[src/rtl/mac_sequencer_8bit.sv]
// Streaming multiply-accumulate sequencer driving an external 8x8 shift/add multiplier.
// Define ACC_SATURATE_EN to clamp the accumulator on overflow instead of wrapping.
module mac_sequencer_8bit #(
   parameter int ACC_W   = 20,
   parameter int CNT_W   = 8,
   parameter int TIMEOUT = 31
) (
   input  logic             clk,
   input  logic             rst,
   input  logic             in_valid,
   output logic             in_ready,
   input  logic [7:0]       in_a,
   input  logic [7:0]       in_b,
   input  logic             in_last,
   output logic             mul_start,
   output logic [7:0]       mul_a,
   output logic [7:0]       mul_b,
   input  logic [15:0]      mul_product,
   input  logic             mul_done,
   output logic             out_valid,
   input  logic             out_ready,
   output logic [ACC_W-1:0] out_data,
   output logic [CNT_W-1:0] out_count,
   output logic             out_ovf,
   output logic             out_err
);

   localparam int TMO_W = $clog2(TIMEOUT + 1);
   localparam int SUM_W = ACC_W + 1;

   typedef enum logic [1:0] {IDLE, ISSUE, WAIT, OUT} state_t;

   state_t           state;
   logic [ACC_W-1:0] acc;
   logic [CNT_W-1:0] cnt;
   logic             last_q;
   logic             ovf_q;
   logic             err_q;
   logic [TMO_W-1:0] tmo;
   logic [SUM_W-1:0] sum;
   logic [ACC_W-1:0] acc_nxt;

   assign sum = {1'b0, acc} + SUM_W'(mul_product);

   always_comb begin
      acc_nxt = sum[ACC_W-1:0];
`ifdef ACC_SATURATE_EN
      if (sum[ACC_W])
         acc_nxt = '1;
`endif
   end

   assign in_ready  = (state == IDLE);
   assign out_data  = acc;
   assign out_count = cnt;
   assign out_ovf   = ovf_q;
   assign out_err   = err_q;

   always_ff @(posedge clk or posedge rst) begin
      if (rst) begin
         state     <= IDLE;
         acc       <= '0;
         cnt       <= '0;
         last_q    <= 1'b0;
         ovf_q     <= 1'b0;
         err_q     <= 1'b0;
         tmo       <= '0;
         mul_start <= 1'b0;
         mul_a     <= '0;
         mul_b     <= '0;
         out_valid <= 1'b0;
      end else begin
         mul_start <= 1'b0;
         unique case (state)
            IDLE: begin
               if (in_valid) begin
                  mul_a     <= in_a;
                  mul_b     <= in_b;
                  last_q    <= in_last;
                  mul_start <= 1'b1;
                  state     <= ISSUE;
               end
            end
            ISSUE: begin
               tmo   <= '0;
               state <= WAIT;
            end
            WAIT: begin
               // a done arriving on the timeout cycle still counts
               if (mul_done) begin
                  acc <= acc_nxt;
                  cnt <= cnt + 1'b1;
                  if (sum[ACC_W])
                     ovf_q <= 1'b1;
                  if (last_q) begin
                     out_valid <= 1'b1;
                     state     <= OUT;
                  end else begin
                     state <= IDLE;
                  end
               end else if (tmo == TMO_W'(TIMEOUT - 1)) begin
                  err_q     <= 1'b1;
                  out_valid <= 1'b1;
                  state     <= OUT;
               end else begin
                  tmo <= tmo + 1'b1;
               end
            end
            OUT: begin
               if (out_ready) begin
                  acc       <= '0;
                  cnt       <= '0;
                  ovf_q     <= 1'b0;
                  err_q     <= 1'b0;
                  out_valid <= 1'b0;
                  state     <= IDLE;
               end
            end
            default: state <= IDLE;
         endcase
      end
   end

endmodule

[config.mk]
export PLATFORM = ihp-sg13g2
export DESIGN_NAME = mac_sequencer_8bit
export DESIGN_NICKNAME = d
export VERILOG_FILES = /design/src/rtl/mac_sequencer_8bit.sv
export SDC_FILE = /design/constraint.sdc
export NUM_CORES = 1
export LEC_CHECK = 0
export BUFFER_PORTS_ARGS = -buffer_cell sg13g2_buf_2
export CORE_MARGIN = 22
export CORE_UTILIZATION = 30
export CTS_CLUSTER_SIZE = 5
export DETAILED_ROUTE_END_ITERATION = 10
export GPL_ROUTABILITY_DRIVEN = 0
export PLACE_DENSITY = 0.48
export SKIP_CTS_REPAIR_TIMING = 1
export SLEW_MARGIN = 30
export SYNTH_ARGS = -nofsm -noshare
export SYNTH_HDL_FRONTEND = slang
export SYNTH_SLANG_ARGS = --single-unit
[constraint.sdc]
create_clock -name clk -period 1.8 [get_ports clk]
set_clock_uncertainty 0.05 [all_clocks]
set_input_delay 0 -clock clk [delete_from_list [all_inputs] [get_ports clk]]
set_output_delay 0 -clock clk [all_outputs]
set_load 0.01 [all_outputs]
======== Yosys cells after proc, flatten, opt, wreduce, memory -nomap -nowiden ========
Index checks and enable logic that the tools add are counted.
storage, ports and cells
  output and inout bits ................... 49
  flip-flop bits (word level) ............. 56
  word-level logic and storage cells ...... 64
cells by class
  eq/ne operators ......................... 13
  reductions and logical operators ........ 10
  mux-type cells .......................... 27
  add/subtract/negate cells ............... 3
operators with widths
  cell                 count
  $mux 20              2
  $pmux 20 s2          1
  $add 20x16->21       1
  $mux 8               2
  $pmux 8 s2           1
  $ne 2x2->1 const B   7
  $reduce_and 4->1     3
  $mux 2               5
  $mux 5               2
  $pmux 5 s2           1
  $mux 1               9
  $reduce_and 3->1     3
  $add 8x1->8 const B  1
  $pmux 2 s4           1
  $ne 3x3->1 const B   2
  $pmux 1 s2           3
  $add 5x1->5 const B  1
  $eq 5x5->1 const B   1
  $eq 2x2->1 const B   2
  $reduce_bool 2->1    2
  $eq 2x1->1 const B   1
  $logic_not 2->1      1
  $reduce_and 2->1     1

======== Logic depth before layout (Yosys ltp) ========
  depth after elaboration ................. 4
  mapped depth ............................ 12

======== Least setup slack after synthesis ========
Ideal clock, no wire load.
  path kind ............................... register to register
  start ................................... register acc[1], in the netlist out_data[1]
  end ..................................... register acc[16], in the netlist out_data[16]
  stages on the path, launching flop included .. 13
  setup time .............................. 0.122 ns
  period minus slack after synthesis ...... 1.839 ns
  data arrival time ....................... 1.667 ns
  slack ................................... -0.039 ns
  cells stage by stage .................... dfrbpq_1 or2_1 a221oi_1 o21ai_1 a221oi_1 buf_2 o21ai_1 nor4_1 nor4_1 or3_1 buf_4 and2_1 mux2_1
on the way
  cells in the longest elaborated chain, start to end .. 3
RTL lines
  item                      line  text
  start: declaration        34    logic [ACC_W-1:0] acc;
  start signal: assignment  91    acc <= acc_nxt;
  $add 20x16->21            43    assign sum = {1'b0, acc} + SUM_W'(mul_product);
  $mux 20                   90    if (mul_done) begin
  $pmux 20 s2               74    unique case (state)
No other way between the ends. The select of a mux whose other input is x is not followed.
A chain may end at the register's enable or synchronous reset.

======== Worst setup path after layout ========
  start ................................... register acc[1], in the netlist out_data[1]
  end ..................................... register acc[15], in the netlist out_data[15]
The elaborated chain is that of the path after synthesis.

==> impl_metrics.env <==
export IMPL_layout_common_cells="buf_2, dfrbpq_1, buf_1, o21ai_1, nor2_1"
export IMPL_final_common_cell="buf_2"
export IMPL_syn_nets=405
export IMPL_fin_nets=562
export IMPL_cp_startpoint="out_data[1]$_DFFE_PP0P_"
export IMPL_worstSetupPathType="reg2reg"
export IMPL_seq_area_frac_synth=0.470
export IMPL_r2r_start="out_data[1]$_DFFE_PP0P_"
export IMPL_ioPinCount=87
export IMPL_drtPass1Iterations=4
export IMPL_synth_xor_area_frac=0.0423
export IMPL_rows=36
export IMPL_path_clk_slew_ns=0.04
export IMPL_crit_arrival_ns=1.89
export IMPL_grt_overflow_total=0
export IMPL_grt_pass1_vias=3048
export IMPL_crit_end="out_data[15]$_DFFE_PP0P_"
export IMPL_numCtsBuffers=9
export IMPL_wl_per_cell_um=25.4
export IMPL_slew_viol_final=0
export IMPL_die_w_um=183
export IMPL_finalInstanceArea_um2=7510
export IMPL_placed_cell_area_um2=6870
export IMPL_yosys_register_bits=56
export IMPL_max_slew_worst_pin_slew_ns=0.324
export IMPL_tap_cells=0
export IMPL_startpoint_type="flip-flop"
export IMPL_p_clk_frac=0.130
export IMPL_die_h_um=183
export IMPL_core_um2=18900
export IMPL_via_per_inst=5.58
export IMPL_maxSlewHeadroom=0.871
export IMPL_switching_share=0.294
export IMPL_wl_metal2_um=7330
export IMPL_p_leak_nw=751
export IMPL_hp_class="in2reg"
export IMPL_fanout_violations=0
export IMPL_avgSynthCellArea_um2=15.9
export IMPL_root_buffer="buf_8"
export IMPL_clock_fmax_mhz=529
export IMPL_hold_violations=0
export IMPL_n_fill_cell=1223
export IMPL_internal_power_mw=3.65
export IMPL_path_max_fanout=3
export IMPL_synth_area_um2=5830
export IMPL_cts_tree="built"
export IMPL_cts_path_max_buffers=2
export IMPL_synthCells=367
export IMPL_synth_comb_area_leader="simple AND/OR/NAND/NOR gates"
export IMPL_rsz0062_at_grt="yes"
export IMPL_grt_pass1_wl_um=19800
export IMPL_grt_use_total=0.0519
export IMPL_fin_crit_ns=1.89
export IMPL_hpwlAfterDp_um=10400
export IMPL_final_period_utilization=1.05
export IMPL_wl_metal3_um=5790
export IMPL_vias=2913
export IMPL_rrSetupSlack_ns=-0.09
export IMPL_ys_types=28
export IMPL_setup_viol=8
export IMPL_yosys_area_share_simple=0.219
export IMPL_setup_ws_ns=-0.0893
export IMPL_required_ns=1.81
export IMPL_cp_end_kind="flip-flop"
export IMPL_seqPwrFrac=0.505
export IMPL_htree_levels=3
export IMPL_rr_worst_depth=14
export IMPL_drt_iter0_markers=134
export IMPL_synth_compound_area_frac=0.153
export IMPL_clk_latency_ns=0.18
export IMPL_status="complete, but fails checks"
export IMPL_portBuffers=86
export IMPL_drc=0
export IMPL_syn_to_final_growth_pct=28.7
export IMPL_drv_cap=0
export IMPL_drive_gt1_frac=0.220
export IMPL_r2r_end="out_data[15]$_DFFE_PP0P_"
export IMPL_violations="setup timing"
export IMPL_wirelength_um=13300
export IMPL_net_switching_power_mw=1.52
export IMPL_place_ws_ns=-0.0631
export IMPL_powerDensity_nw_per_um2=689
export IMPL_power_frac_comb=0.364
export IMPL_die_area_um2=33700
export IMPL_wl_metal4_um=148
export IMPL_yosys_warnings=1
export IMPL_antenna_cells=0
export IMPL_start_util=0.308
export IMPL_synthMuxAreaShare=0.0747
export IMPL_cts_sinks=56
export IMPL_antenna_found_initial=0
export IMPL_grt_max_degree=9
export IMPL_drtAntennaViolNets=0
export IMPL_ir_drop_v=0.00732
==> final cells by class <==
type / count / area [um^2] / area share
clock buffer: 9 / 212 / 0.0283
inverter: 21 / 114 / 0.0152
multi-input combinational: 274 / 2900 / 0.387
sequential: 56 / 2750 / 0.366
timing repair buffer: 162 / 1530 / 0.204
==> worst min path at each step <==
| stage | startpoint | endpoint | slack [ns] | cells past startpoint |
|---|---|---|---|---|
| floorplan | out_ready | state[0]$_DFFE_PP0P_ | 0.08 | 2 |
| global placement | in_b[2] | mul_b[2]$_DFFE_PP0P_ | 0.14 | 2 |
| detailed placement | in_a[0] | mul_a[0]$_DFFE_PP0P_ | 0.14 | 2 |
| CTS | in_b[0] | mul_b[0]$_DFFE_PP0P_ | -0.05 | 2 |
| global route | mul_product[0] | out_data[0]$_DFFE_PP0P_ | 0.03 | 4 |
| finish | in_valid | state[0]$_DFFE_PP0P_ | 0.04 | 4 |
==> per-stage QoR <==
step / hold WS (ns) / instances / power, mW / util / setup TNS (ns)
after CTS: -0.0490 / 496 / 5.15 / 0.374 / -0.475
after floorplan: 0.0782 / 367 / 3.70 / - / 0
after detailed placement: 0.144 / 487 / 4.46 / 0.362 / -0.308
final: 0.0393 / 522 / 5.17 / 0.396 / -0.381
after global placement: 0.141 / 487 / 4.43 / 0.362 / -0.118
after global routing: 0.0302 / 522 / 5.51 / 0.396 / -1.81
==> worst max-delay path: stages (launching register included) <==
cell,delay [ns]
dfrbpq_2,0.19
or2_1,0.11
a221oi_1,0.14
buf_2,0.12
o21ai_1,0.07
a221oi_1,0.14
buf_2,0.12
o21ai_1,0.10
nor3_2,0.15
buf_2,0.12
buf_1,0.08
a21o_1,0.09
and3_1,0.14
or4_1,0.09
nand3_1,0.05
==> flip-flops by register name, indices dropped and copies added (netlist names) <==
register   cells
out_err        1
out_ovf        1
last_q         1
out_valid      1
mul_start      1
out_data      20
mul_a          8
tmo            5
state          2
mul_b          8
out_count      8
==> power groups by stage <==
stage	sequential (mW)	combinational, mW	clock, mW
after CTS	2.61	1.83	0.701
after floorplan	2.68	1.03	0
after detailed placement	2.63	1.83	0
final	2.61	1.88	0.675
after global placement	2.62	1.81	0
after global routing	2.67	2.11	0.743
==> logic make-up (layout without fill, tap and decap cells) <==
logic type | Yosys count | after routing
AOI/OAI and AO/OA | 89 | 89
DFF | 56 | 56
muxes | 24 | 24
and+or+nand+nor | 144 | 144
buffers and inverters | 37 | 192
xor gates and xnor gates | 17 | 17
==> synth_stat cells <==
library cell	instances	area, um^2
or3_1	5	63.5
and2_1	11	99.8
nand4_1	3	32.7
inv_1	21	114
buf_4	1	14.5
or4_1	1	14.5
a22oi_1	7	75.9
a21oi_1	25	227
xor2_1	12	174
mux2_1	24	435
nor2_1	31	225
nor3_1	11	99.8
nand3b_1	3	38.1
and3_1	5	63.5
nand3_1	22	200
nor2b_1	3	27.2
o21ai_1	38	345
xnor2_1	5	72.6
or2_1	8	72.6
nand2_1	30	218
dfrbpq_1	56	2740
buf_2	1	9.07
nor4_1	4	43.5
a21o_1	17	216
nor3_2	2	32.7
a221oi_1	2	29.0
nand2b_1	5	45.4
buf_1	14	102
==> per-layer routing <==
metal   track usage  share of wire
Metal3       0.0845           0.44
Metal5            0              0
Metal2        0.128           0.55
Metal4            0          0.011
Power figures use the tool's default switching activity.
